`src/rtl/encoder_ssi_rx_multi.sv`:
```
// Multi-lane SSI/SPI absolute-encoder receiver: per-lane start detect, MSB-first
// frame capture, optional parity, enforced inter-frame gap and an all-lanes strobe.
module encoder_ssi_rx_multi #(
    parameter int NUM_CH     = 2,
    parameter int FRAME_W    = 24,
    parameter int DATA_MSB   = 21,
    parameter int DATA_LSB   = 3,
    parameter int PARITY_EN  = 1,
    parameter int PARITY_ODD = 0,
    parameter int GAP_MIN    = 4,
    localparam int DATA_W    = DATA_MSB - DATA_LSB + 1
) (
    input  logic                       sck,
    input  logic                       rst_n,
    input  logic                       en,
    input  logic [NUM_CH-1:0]          miso,
    output logic [NUM_CH*FRAME_W-1:0]  frame_full,
    output logic [NUM_CH*DATA_W-1:0]   encoder_val,
    output logic [NUM_CH-1:0]          data_valid,
    output logic [NUM_CH-1:0]          parity_err,
    output logic                       all_valid
);

    localparam int CW = $clog2(FRAME_W);
    localparam int GW = (GAP_MIN > 1) ? $clog2(GAP_MIN) : 1;

    typedef enum logic [1:0] {
        IDLE,
        SHIFT,
        GAP
    } state_t;

    state_t              state [NUM_CH];
    logic [FRAME_W-2:0]  shreg [NUM_CH];
    logic [CW-1:0]       cnt   [NUM_CH];
    logic [GW-1:0]       gcnt  [NUM_CH];
    logic [FRAME_W-1:0]  nxt   [NUM_CH];
    logic [NUM_CH-1:0]   seen;

    // Frame as it stands once the current miso bit is shifted in.
    always_comb begin
        for (int unsigned i = 0; i < NUM_CH; i++) begin
            nxt[i] = {shreg[i], miso[i]};
        end
    end

    always_ff @(posedge sck or negedge rst_n) begin
        if (!rst_n) begin
            frame_full  <= '0;
            encoder_val <= '0;
            data_valid  <= '0;
            parity_err  <= '0;
            for (int unsigned i = 0; i < NUM_CH; i++) begin
                state[i] <= IDLE;
                shreg[i] <= '0;
                cnt[i]   <= '0;
                gcnt[i]  <= '0;
            end
        end else begin
            data_valid <= '0;
            for (int unsigned i = 0; i < NUM_CH; i++) begin
                case (state[i])
                    IDLE: begin
                        if (en && !miso[i]) begin
                            state[i] <= SHIFT;
                            cnt[i]   <= '0;
                        end
                    end
                    SHIFT: begin
                        shreg[i] <= nxt[i][FRAME_W-2:0];
                        cnt[i]   <= cnt[i] + 1'b1;
                        if (cnt[i] == CW'(FRAME_W - 1)) begin
                            frame_full[i*FRAME_W +: FRAME_W] <= nxt[i];
                            encoder_val[i*DATA_W +: DATA_W]  <= nxt[i][DATA_MSB:DATA_LSB];
                            parity_err[i] <= (PARITY_EN != 0) &&
                                             ((^nxt[i]) != (PARITY_ODD != 0));
                            data_valid[i] <= 1'b1;
                            state[i]      <= GAP;
                            gcnt[i]       <= '0;
                        end
                    end
                    GAP: begin
                        if (!miso[i]) begin
                            gcnt[i] <= '0;
                        end else if (gcnt[i] == GW'(GAP_MIN - 1)) begin
                            state[i] <= IDLE;
                        end else begin
                            gcnt[i] <= gcnt[i] + 1'b1;
                        end
                    end
                    default: state[i] <= IDLE;
                endcase
            end
        end
    end

    // Valids landing in the completing cycle are absorbed by that strobe.
    always_ff @(posedge sck or negedge rst_n) begin
        if (!rst_n) begin
            seen      <= '0;
            all_valid <= 1'b0;
        end else if (&(seen | data_valid)) begin
            seen      <= '0;
            all_valid <= 1'b1;
        end else begin
            seen      <= seen | data_valid;
            all_valid <= 1'b0;
        end
    end

endmodule

```
`config.mk`:
```
export PLATFORM = ihp-sg13g2
export DESIGN_NAME = encoder_ssi_rx_multi
export DESIGN_NICKNAME = d
export VERILOG_FILES = /design/src/rtl/encoder_ssi_rx_multi.sv
export SDC_FILE = /design/constraint.sdc
export NUM_CORES = 1
export LEC_CHECK = 0
export ABC_CLOCK_PERIOD_IN_PS = 1200
export BUFFER_PORTS_ARGS = -buffer_cell sg13g2_buf_2
export CAP_MARGIN = 20
export CORE_UTILIZATION = 45
export DETAILED_ROUTE_END_ITERATION = 10
export PLACE_DENSITY = 0.77
export SLEW_MARGIN = 10
export SYNTH_ARGS = -nofsm -noshare
export SYNTH_HDL_FRONTEND = slang
export SYNTH_SLANG_ARGS = --single-unit
```
`constraint.sdc`:
```
create_clock -name sck -period 1.2 [get_ports sck]
set_clock_uncertainty 0.2 [all_clocks]
set_input_delay 0.24 -clock sck [delete_from_list [all_inputs] [get_ports sck]]
set_output_delay 0.24 -clock sck [all_outputs]
set_load 0.02 [all_outputs]
```
==> run summary, run 1 <==
# Taps = 0
Share of cells above drive strength 1 = 31.8%
Fin Hold WS = 0.0257 ns
Clock Latency Late Sink = 0.37 ns
Final WS setup = -0.00949 ns
Area growth syn-to-layout = 33.1%
CTS Buffer Depth = 3
Cell count after synthesis = 410
Fmax = 827 MHz
Final Hold Viols = 0
Critical path class = reg -> reg
Gate power share = 30.5%
Crit share post-route = 101%
Status = finished, violations left
LEAKAGE = 640 nW
Worst setup EP type = register
Rel. slew slack = 93.1%
Vias after detailed routing = 3464
Pwr Density = 1580 nW/µm²
Max-fanout violation count = 1
H-tree depth = 5
Finished Cell Area = 12800 µm²
DRC Markers = 0
Post-DP HPWL = 12.0 mm
Cell-internal power = 0.0150 W
Worst EP arrival = 1.25 ns
GRT Resource Usage Total = 6.96%
Clock power frac = 27.4%
Syn Nets = 415
DR pass1 iterations = 4
Num ports = 96
Clock transition at path regs = 0.02 ns
Vias in the first global route = 3712
Initial core utilization = 45.9%
Die height = 181 µm
Row count = 38
Reg power frac = 42.0%
Most frequent CP cell = buf_8
Clock Root Buffer = buf_8
Setup WS pre-CTS = -0.108 ns
Worst path top cell family by delay = simple AND/OR/NAND/NOR gates
Final wirelength = 16.7 mm
WP buf/inv = 2
Total grt overflow = 0
Yosys cell types = 27
Antenna cells = 0
Per-cell routed wire length = 27.0 µm
Setup violations, final = 8
CP max-delay cell = dfrbpq_2
Sw Share = 25.7%
CTS sink cnt = 119
Switch Pwr = 0.00518 W
#FFs+latches synth = 119
Number of CTS-inserted buffers = 49
Starting DRT DRC Count = 178
Total of max-cap violations = 0
Worst Path Required = 1.24 ns
Worst Hold Class = in -> reg
Failing checks = fanout limit, setup timing
Max VDD drop = 16500 µV
Final Max Slew Viols = 0
Placer Congestion = 0.526
Unrepaired setup endpoints after global routing = true
Largest stage delay, worst path = 0.18 ns
CP cell instances = nand3_1 -> nor3_2 -> nor2b_2 -> buf_8 -> buf_8 -> mux2_1
Worst Max-Slew Pin Slew = 0.173 ns
Initial antenna violation count = 0
Min Tclk post-route = 1.21 ns
Antenna Nets Post-Route = 0
Synth warnings = 1
Synthesized area = 9620 µm²
Vias per std cell = 5.61
Post-layout net count = 613
Avg Inst Size Synth = 23.5 µm²
Die span in x = 181 µm
Die area = 32800 µm²
First-pass GRT wire length = 26.3 mm
I/O Buffers = 95
Crit Path Max Fanout = 6
Crit start category = register
Register area share after synthesis = 60.6%
DP Area = 10900 µm²
Largest net degree at the start of global routing = 17
Total core area = 21000 µm²
CTS tree = done
[Yosys cell counts (all sizes together)]
cell type	number	area [µm²]
nor2b	7	67.1
xor2	4	58.1
nand3	4	36.3
nand2b	9	87.1
nor2	8	58.1
mux2	94	1710
a22oi	6	65.1
nand2	9	68.9
xnor2	42	610
dfrbpq	119	5830
or3	1	14.5
a21oi	4	36.3
inv	13	70.8
a21o	4	50.8
nor3	5	52.6
nor4	3	43.5
buf	58	566
nand3b	4	50.8
o21ai	16	145
[flip-flops by register name, indices dropped and copies added, names as in the netlist]
register,count
frame_full,48
nxt,46
cnt,10
gcnt,4
state,4
data_valid,2
parity_err,2
seen,2
all_valid,1
[through the flow]
step / util [%] / cells / power [W] / setup TNS (ns)
2_1_floorplan: - / 410 / 0.0127 / -2.16
3_3_place_gp: 51.9 / 547 / 0.0144 / -1.04
3_5_place_dp: 51.9 / 547 / 0.0146 / -3.62
4_1_cts: 60.4 / 617 / 0.0203 / -0.304
5_1_grt: 61.1 / 617 / 0.0211 / -2.60
6_report: 61.1 / 617 / 0.0202 / -0.0456
[cells in the final DEF, fill, tap and decap left out]
cell type,count
dfrbpq_1,110
buf_2,108
mux2_1,94
buf_1,74
buf_8,45
xnor2_1,42
inv_1,22
buf_16,22
o21ai_1,16
dfrbpq_2,9
nand2_1,8
nand2b_1,8
nor2_1,7
nor2b_1,6
a22oi_1,6
buf_4,5
nand3_1,4
nor3_1,4
a21o_1,4
a21oi_1,4
nand3b_1,4
xor2_1,4
nor4_1,2
dlygate4sd3_1,2
nor3_2,1
nor2b_2,1
nand2_2,1
nor4_2,1
or3_2,1
nand2b_2,1
nor2_2,1
[cell families (layout without fill, tap and decap cells)]
group	count (synthesis)	after routing	share of synthesized area [%]
flip-flops	119	119	60.6
multiplexers	94	94	17.7
buffers and inverters	71	278	6.62
AND/OR/NAND/NOR	50	50	4.98
XOR/XNOR	46	46	6.94
AO/OA/AOI/OAI	30	30	3.09
[layer usage]
metal   up-vias  global-route usage [%]  routed length [µm]
Metal5        -                       0                   0
Metal4        0                       0                 163
Metal3       33                    10.3                6740
Metal2     1570                    18.5                9770
Metal1     1861                       -                   -
[power by group through the flow]
stage	Sequential [W]	Combinational (W)	Clock, W
floorplan	0.00879	0.00387	0
global placement	0.00846	0.00593	0
detailed placement	0.00852	0.00607	0
CTS	0.00849	0.00618	0.00558
global route	0.00865	0.00667	0.00580
finish	0.00848	0.00616	0.00554
[final timing paths]
kind                               startpoint  depth (start not counted)  slack [ns]            end
worst max-delay path                   cnt[7]                          6      -0.009  frame_full[1]
worst min-delay path                  miso[1]                          4        0.03        gcnt[1]
worst max register to register         cnt[7]                          6      -0.009  frame_full[1]
worst min register to register  parity_err[0]                          2        0.11  parity_err[0]
max in group asynchronous               rst_n                          4        0.14         nxt[3]
min in group asynchronous               rst_n                          2        0.31        nxt[13]
[worst min-delay path: stages]
cell	delay, ns
buf_2	0.06
buf_1	0.13
o21ai_1	0.07
o21ai_1	0.05
[final cells by class]
type | count | area [µm²]
Clock buffer | 51 | 1520
Clock inverter | 9 | 49.0
Fill cell | 969 | 8160
Inverter | 13 | 70.8
Multi-Input combinational cell | 220 | 3150
Sequential cell | 119 | 5850
Timing Repair Buffer | 205 | 2160
[timing repair]
item | CTS | global route
hold buffers | 2 | 0
gates resized for setup | 13 | 14
endpoints found under the hold margin | 4 | 0
setup buffers | 8 | 3
endpoints found under the setup margin | 50 | 56
pin swaps | 5 | 5
Note: power is estimated with default switching activity, not from simulation.
==> run 2: changes to the inputs <==
- BUFFER_PORTS_ARGS: -buffer_cell sg13g2_buf_2 -> -buffer_cell sg13g2_buf_4
- SLEW_MARGIN: 10 -> 20
==> run summary, run 2 (synthesis gave the netlist of run 1 again) <==
DRC Markers = 0 (unchanged)
Max VDD drop = 18500 µV (+13%)
Vias after detailed routing = 3450 (-0.40%)
Total grt overflow = 0 (unchanged)
Vias per std cell = 5.46 (-2.8%)
Die area = 32800 µm² (unchanged)
Clock transition at path regs = 0.02 ns (about the same)
Worst Hold Class = in -> reg
CTS Buffer Depth = 3 (unchanged)
Final Max Slew Viols = 0 (unchanged)
Placer Congestion = 0.525 (-0.25%)
Post-layout net count = 629 (+2.6%)
Final wirelength = 16.8 mm (+0.47%)
Finished Layout Cells = 632 (+2.4%)
Antenna cells = 0 (unchanged)
Post-DP HPWL = 12.3 mm (+2.1%)
Rel. slew slack = 89.5% (-3.6 points)
Worst Path Required = 1.24 ns (about the same)
HP Start = miso[1]
Crit start category = register
Die height = 181 µm (unchanged)
Final WS setup = -0.0846 ns (-0.0751 ns)
Number of CTS-inserted buffers = 49 (unchanged)
Total power = 0.0206 W (+2.1%)
Reg-to-Reg Start = cnt[2]
Share of cells above drive strength 1 = 31.0% (-0.75 points)
Area growth syn-to-layout = 39.3%
Die span in x = 181 µm (unchanged)
Largest net degree at the start of global routing = 17 (unchanged)
CTS tree = done
Pwr Density = 1540 nW/µm² (-2.4%)
Setup WS pre-CTS = -0.0806 ns (+0.0279 ns)
Crit Path Max Fanout = 6 (unchanged)
Hold worst-path end = gcnt[1]
Failing checks = fanout limit, setup timing
Initial antenna violation count = 0 (unchanged)
DR pass1 iterations = 4 (unchanged)
Status = finished, violations left
Most frequent cells in the layout = dfrbpq_1 (111), buf_4 (100), mux2_1 (94)
Crit share post-route = 107% (+6.3 points)
Starting DRT DRC Count = 224 (+26%)
Largest register by flop count = frame_full
Fmax = 778 MHz (-5.8%)
Setup violations, final = 52 (+44)
CTS sink cnt = 119 (unchanged)
First-pass GRT wire length = 26.5 mm (+0.74%)
Unrepaired setup endpoints after global routing = true
Finished Core Util = 63.9% (+2.8 points)
Worst setup EP type = register
Final Hold Viols = 0 (unchanged)
Worst Hold Path Cells = 4 (unchanged)
Clock Latency Late Sink = 0.36 ns (about the same)
Total core area = 21000 µm² (unchanged)
Finished Cell Area = 13400 µm² (+4.6%)
Num ports = 96 (unchanged)
H-tree depth = 5 (unchanged)
Vias in the first global route = 3775 (+1.7%)
Min Tclk post-route = 1.28 ns (+0.0751 ns)
Initial core utilization = 45.9% (unchanged)
Total of max-cap violations = 0 (unchanged)
FF-to-FF path depth = 7 (+1)
Critical path class = reg -> reg
Worst r2r dst = gcnt[0]
Max-fanout violation count = 1 (unchanged)
Worst EP arrival = 1.32 ns (+0.07 ns)
Clock Root Buffer = buf_8
GRT Resource Usage Total = 7.01% (+0.056 points)
Filler cells = 932 (-3.8%)
Commonest non-fill, non-tap cell in the layout = dfrbpq_1
Antenna Nets Post-Route = 0 (unchanged)
Placed cells = 558 (+2.0%)
Worst Max-Slew Pin Slew = 0.263 ns (+0.0907 ns)
Row count = 38 (unchanged)
# Taps = 0 (unchanged)
R2R Setup Slk = -0.08 ns (-0.08 ns)
LEAKAGE = 617 nW (-3.5%)
I/O Buffers = 95 (unchanged)
Per-cell routed wire length = 26.5 µm (-1.9%)
Largest register FFs = 48 (unchanged)
DP Area = 11500 µm² (+5.6%)
run 2: cell count changes in the layout (fill, tap and decap cells not counted), moves of 2 or more:
cell	change
buf_2	-95
buf_4	+95
buf_1	+14
buf_16	-2
buf_8	+2
run 2: metrics by stage:
step,setup TNS [ns],hold WS [ns]
after CTS,-0.592,0.00625
after detailed placement,-1.53,0.102
final,-2.32,0.0250
after global routing,-5.93,0.0235
after floorplan,-2.16,0.0843
after global placement,-0.406,0.102
run 2: routing by layer:
layer	vias to the layer above	GRT usage (%)	wire, µm
Metal1	1898	-	-
Metal3	53	10.3	6780
Metal5	-	0	0
Metal4	0	0.109	247
Metal2	1499	18.6	9730
run 2: worst max path at each step:
| stage | startpoint | cells after the start | slack, ns | end |
|---|---|---|---|---|
| floorplan | cnt[0] | 5 | -0.08 | frame_full[31] |
| global placement | miso[0] | 7 | -0.04 | parity_err[0] |
| detailed placement | miso[0] | 7 | -0.08 | parity_err[0] |
| CTS | cnt[7] | 6 | -0.04 | frame_full[11] |
| global route | cnt[2] | 5 | -0.14 | frame_full[39] |
| finish | cnt[2] | 7 | -0.08 | gcnt[0] |
run 2: layout make-up:
| class | instances | area, µm² | area share (%) |
|---|---|---|---|
| clock inverters | 9 | 49.0 | 0.366 |
| clock buffers | 50 | 1510 | 11.3 |
| inverters | 13 | 72.6 | 0.542 |
| multi-input cells | 220 | 3150 | 23.5 |
| repair buffers | 221 | 2760 | 20.6 |
| flip-flops and latches | 119 | 5840 | 43.6 |
run 2: critical path: stages (launching register included):
cell      delay [ns]
dfrbpq_2        0.18
nand3_1         0.13
nor4_2          0.24
buf_8           0.17
buf_8           0.08
o21ai_1         0.06
nand2_1         0.04
o21ai_1         0.06
run 2: report_power, final:
part | internal (W) | total (W) | switching, W
Combinational | 0.00372 | 0.00660 | 0.00288
Clock | 0.00397 | 0.00550 | 0.00153
Sequential | 0.00772 | 0.00851 | 0.000788
Total | 0.0154 | 0.0206 | 0.00519
run 2: what timing repair did:
action,CTS,global route
endpoints found under the setup margin,47,64
hold endpoints to repair,10,0
gates resized for setup,12,16
pin swaps,1,10
setup buffers,8,4
gates cloned,0,0
hold buffers,3,0
==> run 3: changes to the inputs <==
- ABC_AREA: unset -> 1
==> run summary, run 3 <==
I/O Buffers = 95 (unchanged)
Fin Hold WS = 0.0772 ns (+0.0521 ns)
GR Util Metal3 = 10.9% (+0.59 points)
Synth cell count leaders = dfrbpq_1 (119), nand2_1 (82), inv_1 (63), nor2_1 (61), o21ai_1 (46)
Compound-Gate Fraction of Synth Area = 11.4% (+8.4 points)
Largest stage delay, worst path = 0.20 ns (-0.04 ns)
Synthesized area = 10100 µm² (+5.5%)
Metal4 Resource Use GR = 0% (-0.11 points)
Vias in the first global route = 4659 (+23%)
Combinational family with the most area after synthesis = simple AND/OR/NAND/NOR gates
Commonest non-fill, non-tap cell in the layout = buf_4
Final Max Slew Viols = 0 (unchanged)
CTS Buffer Depth = 3 (unchanged)
Critical path class = reg -> reg
Placer Congestion = 0.515 (-1.8%)
Metal2 global-route usage = 21.5% (+2.8 points)
Initial antenna violation count = 0 (unchanged)
Max VDD drop = 11100 µV (-40%)
Worst Max-Slew Pin Slew = 0.251 ns (-0.0124 ns)
Initial core utilization = 46.0% (+0.085 points)
Total of max-cap violations = 0 (unchanged)
Leading area contributor after synthesis = dfrbpq_1
Yosys top cell area share = 57.4% (-3.2 points)
Post-DP HPWL = 13.3 mm (+8.2%)
Worst path top cell family by delay = simple AND/OR/NAND/NOR gates
Die area = 34300 µm² (+4.4%)
Pwr Density = 1530 nW/µm² (-0.48%)
Synth warnings = 1 (unchanged)
Post-synthesis xor/xnor area fraction = 7.29% (+0.35 points)
Synth area leaders = dfrbpq_1 (57%), nand2_1 (5.9%), xnor2_1 (5.4%)
Worst setup EP type = register
Syn Nets = 591 (+42%)
Status = finished, violations left
Clock Latency Late Sink = 0.37 ns (about the same)
Register area share after synthesis = 57.4% (-3.2 points)
LEAKAGE = 630 nW (+2.0%)
CP cell instances = inv_4 -> nor3_2 -> nand3_1 -> nor2_2 -> buf_8 -> buf_16 -> inv_8 -> nand2_2 -> a21oi_2 -> a21oi_2
Most frequent CP cell = a21oi_2
Yosys cell types = 24 (-11%)
Final WS setup = -0.101 ns (-0.0166 ns)
Failing checks = fanout limit, setup timing
Largest net degree at the start of global routing = 17 (unchanged)
Crit start category = register
Worst EP arrival = 1.34 ns (+0.02 ns)
Metal4 WL = 375 µm (+52%)
Starting DRT DRC Count = 263 (+17%)
Wire length on Metal3 = 7.52 mm (+11%)
Rel. slew slack = 90.0% (+0.49 points)
Crit share post-route = 108% (+1.4 points)
H-tree depth = 5 (unchanged)
Final wirelength = 19.9 mm (+19%)
Area growth syn-to-layout = 45.9%
Max-fanout violation count = 1 (unchanged)
Share of cells above drive strength 1 = 40.2% (+9.2 points)
Antenna cells = 0 (unchanged)
Row count = 39 (+2.6%)
Post-layout net count = 815 (+30%)
Setup TNS after final layout = -2.60 ns (-0.286 ns)
Post-synth top flop = dfrbpq_1
Total grt overflow = 0 (unchanged)
Setup WS pre-CTS = -0.132 ns (-0.0511 ns)
Most frequent cells in the layout = buf_4 (99), dfrbpq_1 (90), buf_1 (84)
Avg Inst Size Synth = 17.3 µm² (-26%)
Grt peak-use layer = Metal2
DP Area = 12000 µm² (+4.4%)
Crit Path Max Fanout = 5 (-1)
DRC Markers = 0 (unchanged)
WL Metal2 = 12.0 mm (+24%)
Number of CTS-inserted buffers = 49 (unchanged)
Finished Cell Area = 14800 µm² (+11%)
Num ports = 96 (unchanged)
Final Hold Viols = 0 (unchanged)
Fmax = 769 MHz (-1.3%)
Simple-gate share of the synthesized area = 12.9% (+8.0 points)
CTS tree = done
Vias after detailed routing = 4562 (+32%)
GRT Resource Usage Total = 7.81% (+0.79 points)
Clock Root Buffer = buf_8
Min Tclk post-route = 1.30 ns (+0.0166 ns)
Placed cells = 736 (+32%)
CTS sink cnt = 119 (unchanged)
Count leader, synth = dfrbpq_1
Die height = 185 µm (+2.2%)
# Taps = 0 (unchanged)
Worst Path Required = 1.24 ns (about the same)
Largest register by flop count = frame_full
Filler cells = 939 (+0.75%)
WP buf/inv = 4 (+2)
Die span in x = 185 µm (+2.2%)
CP max-delay cell = dfrbpq_2
Mux cell area share after synthesis = 0.358% (-17 points)
Worst Hold Class = in -> reg
Antenna Nets Post-Route = 0 (unchanged)
Cell count after synthesis = 586 (+43%)
Vias per std cell = 5.57 (+2.0%)
#FFs+latches synth = 119 (unchanged)
First-pass GRT wire length = 30.7 mm (+16%)
Unrepaired setup endpoints after global routing = true
Total core area = 22100 µm² (+5.3%)
Setup violations, final = 55 (+5.8%)
Largest register FFs = 48 (unchanged)
Finished Layout Cells = 819 (+30%)
DR pass1 iterations = 4 (unchanged)
Clock transition at path regs = 0.02 ns (about the same)
Per-cell routed wire length = 24.3 µm (-8.2%)
## run 3: power by group
part / total, W / internal, W / switching [W]
sequential: 0.00883 / 0.00791 / 0.000921
clock: 0.00553 / 0.00398 / 0.00155
combinational: 0.00832 / 0.00394 / 0.00438
## run 3: per-layer routing
layer   vias up  part of all wire [%]
Metal4        0                   1.9
Metal5        -                     0
Metal2     2103                    60
Metal1     2377                     -
Metal3       82                    38
## run 3: cells by family after synthesis
kind of cell	Yosys count
xor gates and xnor gates	51
and+or+nand+nor	171
buffers and inverters	129
AOI/OAI and AO/OA	114
DFF	119
muxes	2
## run 3: final cells by class
type | instances | area (µm²) | area share, %
inverters | 70 | 435 | 2.94
flip-flops and latches | 119 | 5880 | 39.7
clock inverters | 9 | 49.0 | 0.331
multi-input cells | 338 | 3550 | 24.0
clock buffers | 51 | 1520 | 10.3
repair buffers | 232 | 3370 | 22.8
## run 3: worst paths after layout
| kind | start | endpoint | slack [ns] | depth (start not counted) |
|---|---|---|---|---|
| worst max-delay path | cnt[1] | gcnt[1] | -0.10 | 10 |
| worst min-delay path | en | cnt[7] | 0.08 | 7 |
| worst max register to register | cnt[1] | gcnt[1] | -0.10 | 10 |
| worst min register to register | gcnt[3] | gcnt[3] | 0.09 | 2 |
| max in group asynchronous | rst_n | nxt[10] | 0.12 | 4 |
| min in group asynchronous | rst_n | data_valid[1] | 0.36 | 3 |
## run 3: what timing repair did
action	4_1_cts	5_1_grt
gates cloned	0	0
setup endpoints to repair	56	107
hold buffers	4	0
gates resized for setup	57	89
endpoints found under the hold margin	10	0
setup buffers	10	12
pin swaps	16	28
## run 3: through the flow
step	utilization, %	power (W)
floorplan	-	0.0133
global placement	54.3	0.0158
detailed placement	54.3	0.0161
CTS	64.1	0.0221
global route	67.1	0.0239
finish	67.1	0.0227
## run 3: worst reg2reg max path: stages, from the launching register on
cell and delay [ns]:
dfrbpq_2 0.20, inv_4 0.03, nor3_2 0.11, nand3_1 0.16, nor2_2 0.10, buf_8 0.11
buf_16 0.08, inv_8 0.02, nand2_2 0.05, a21oi_2 0.07, a21oi_2 0.06
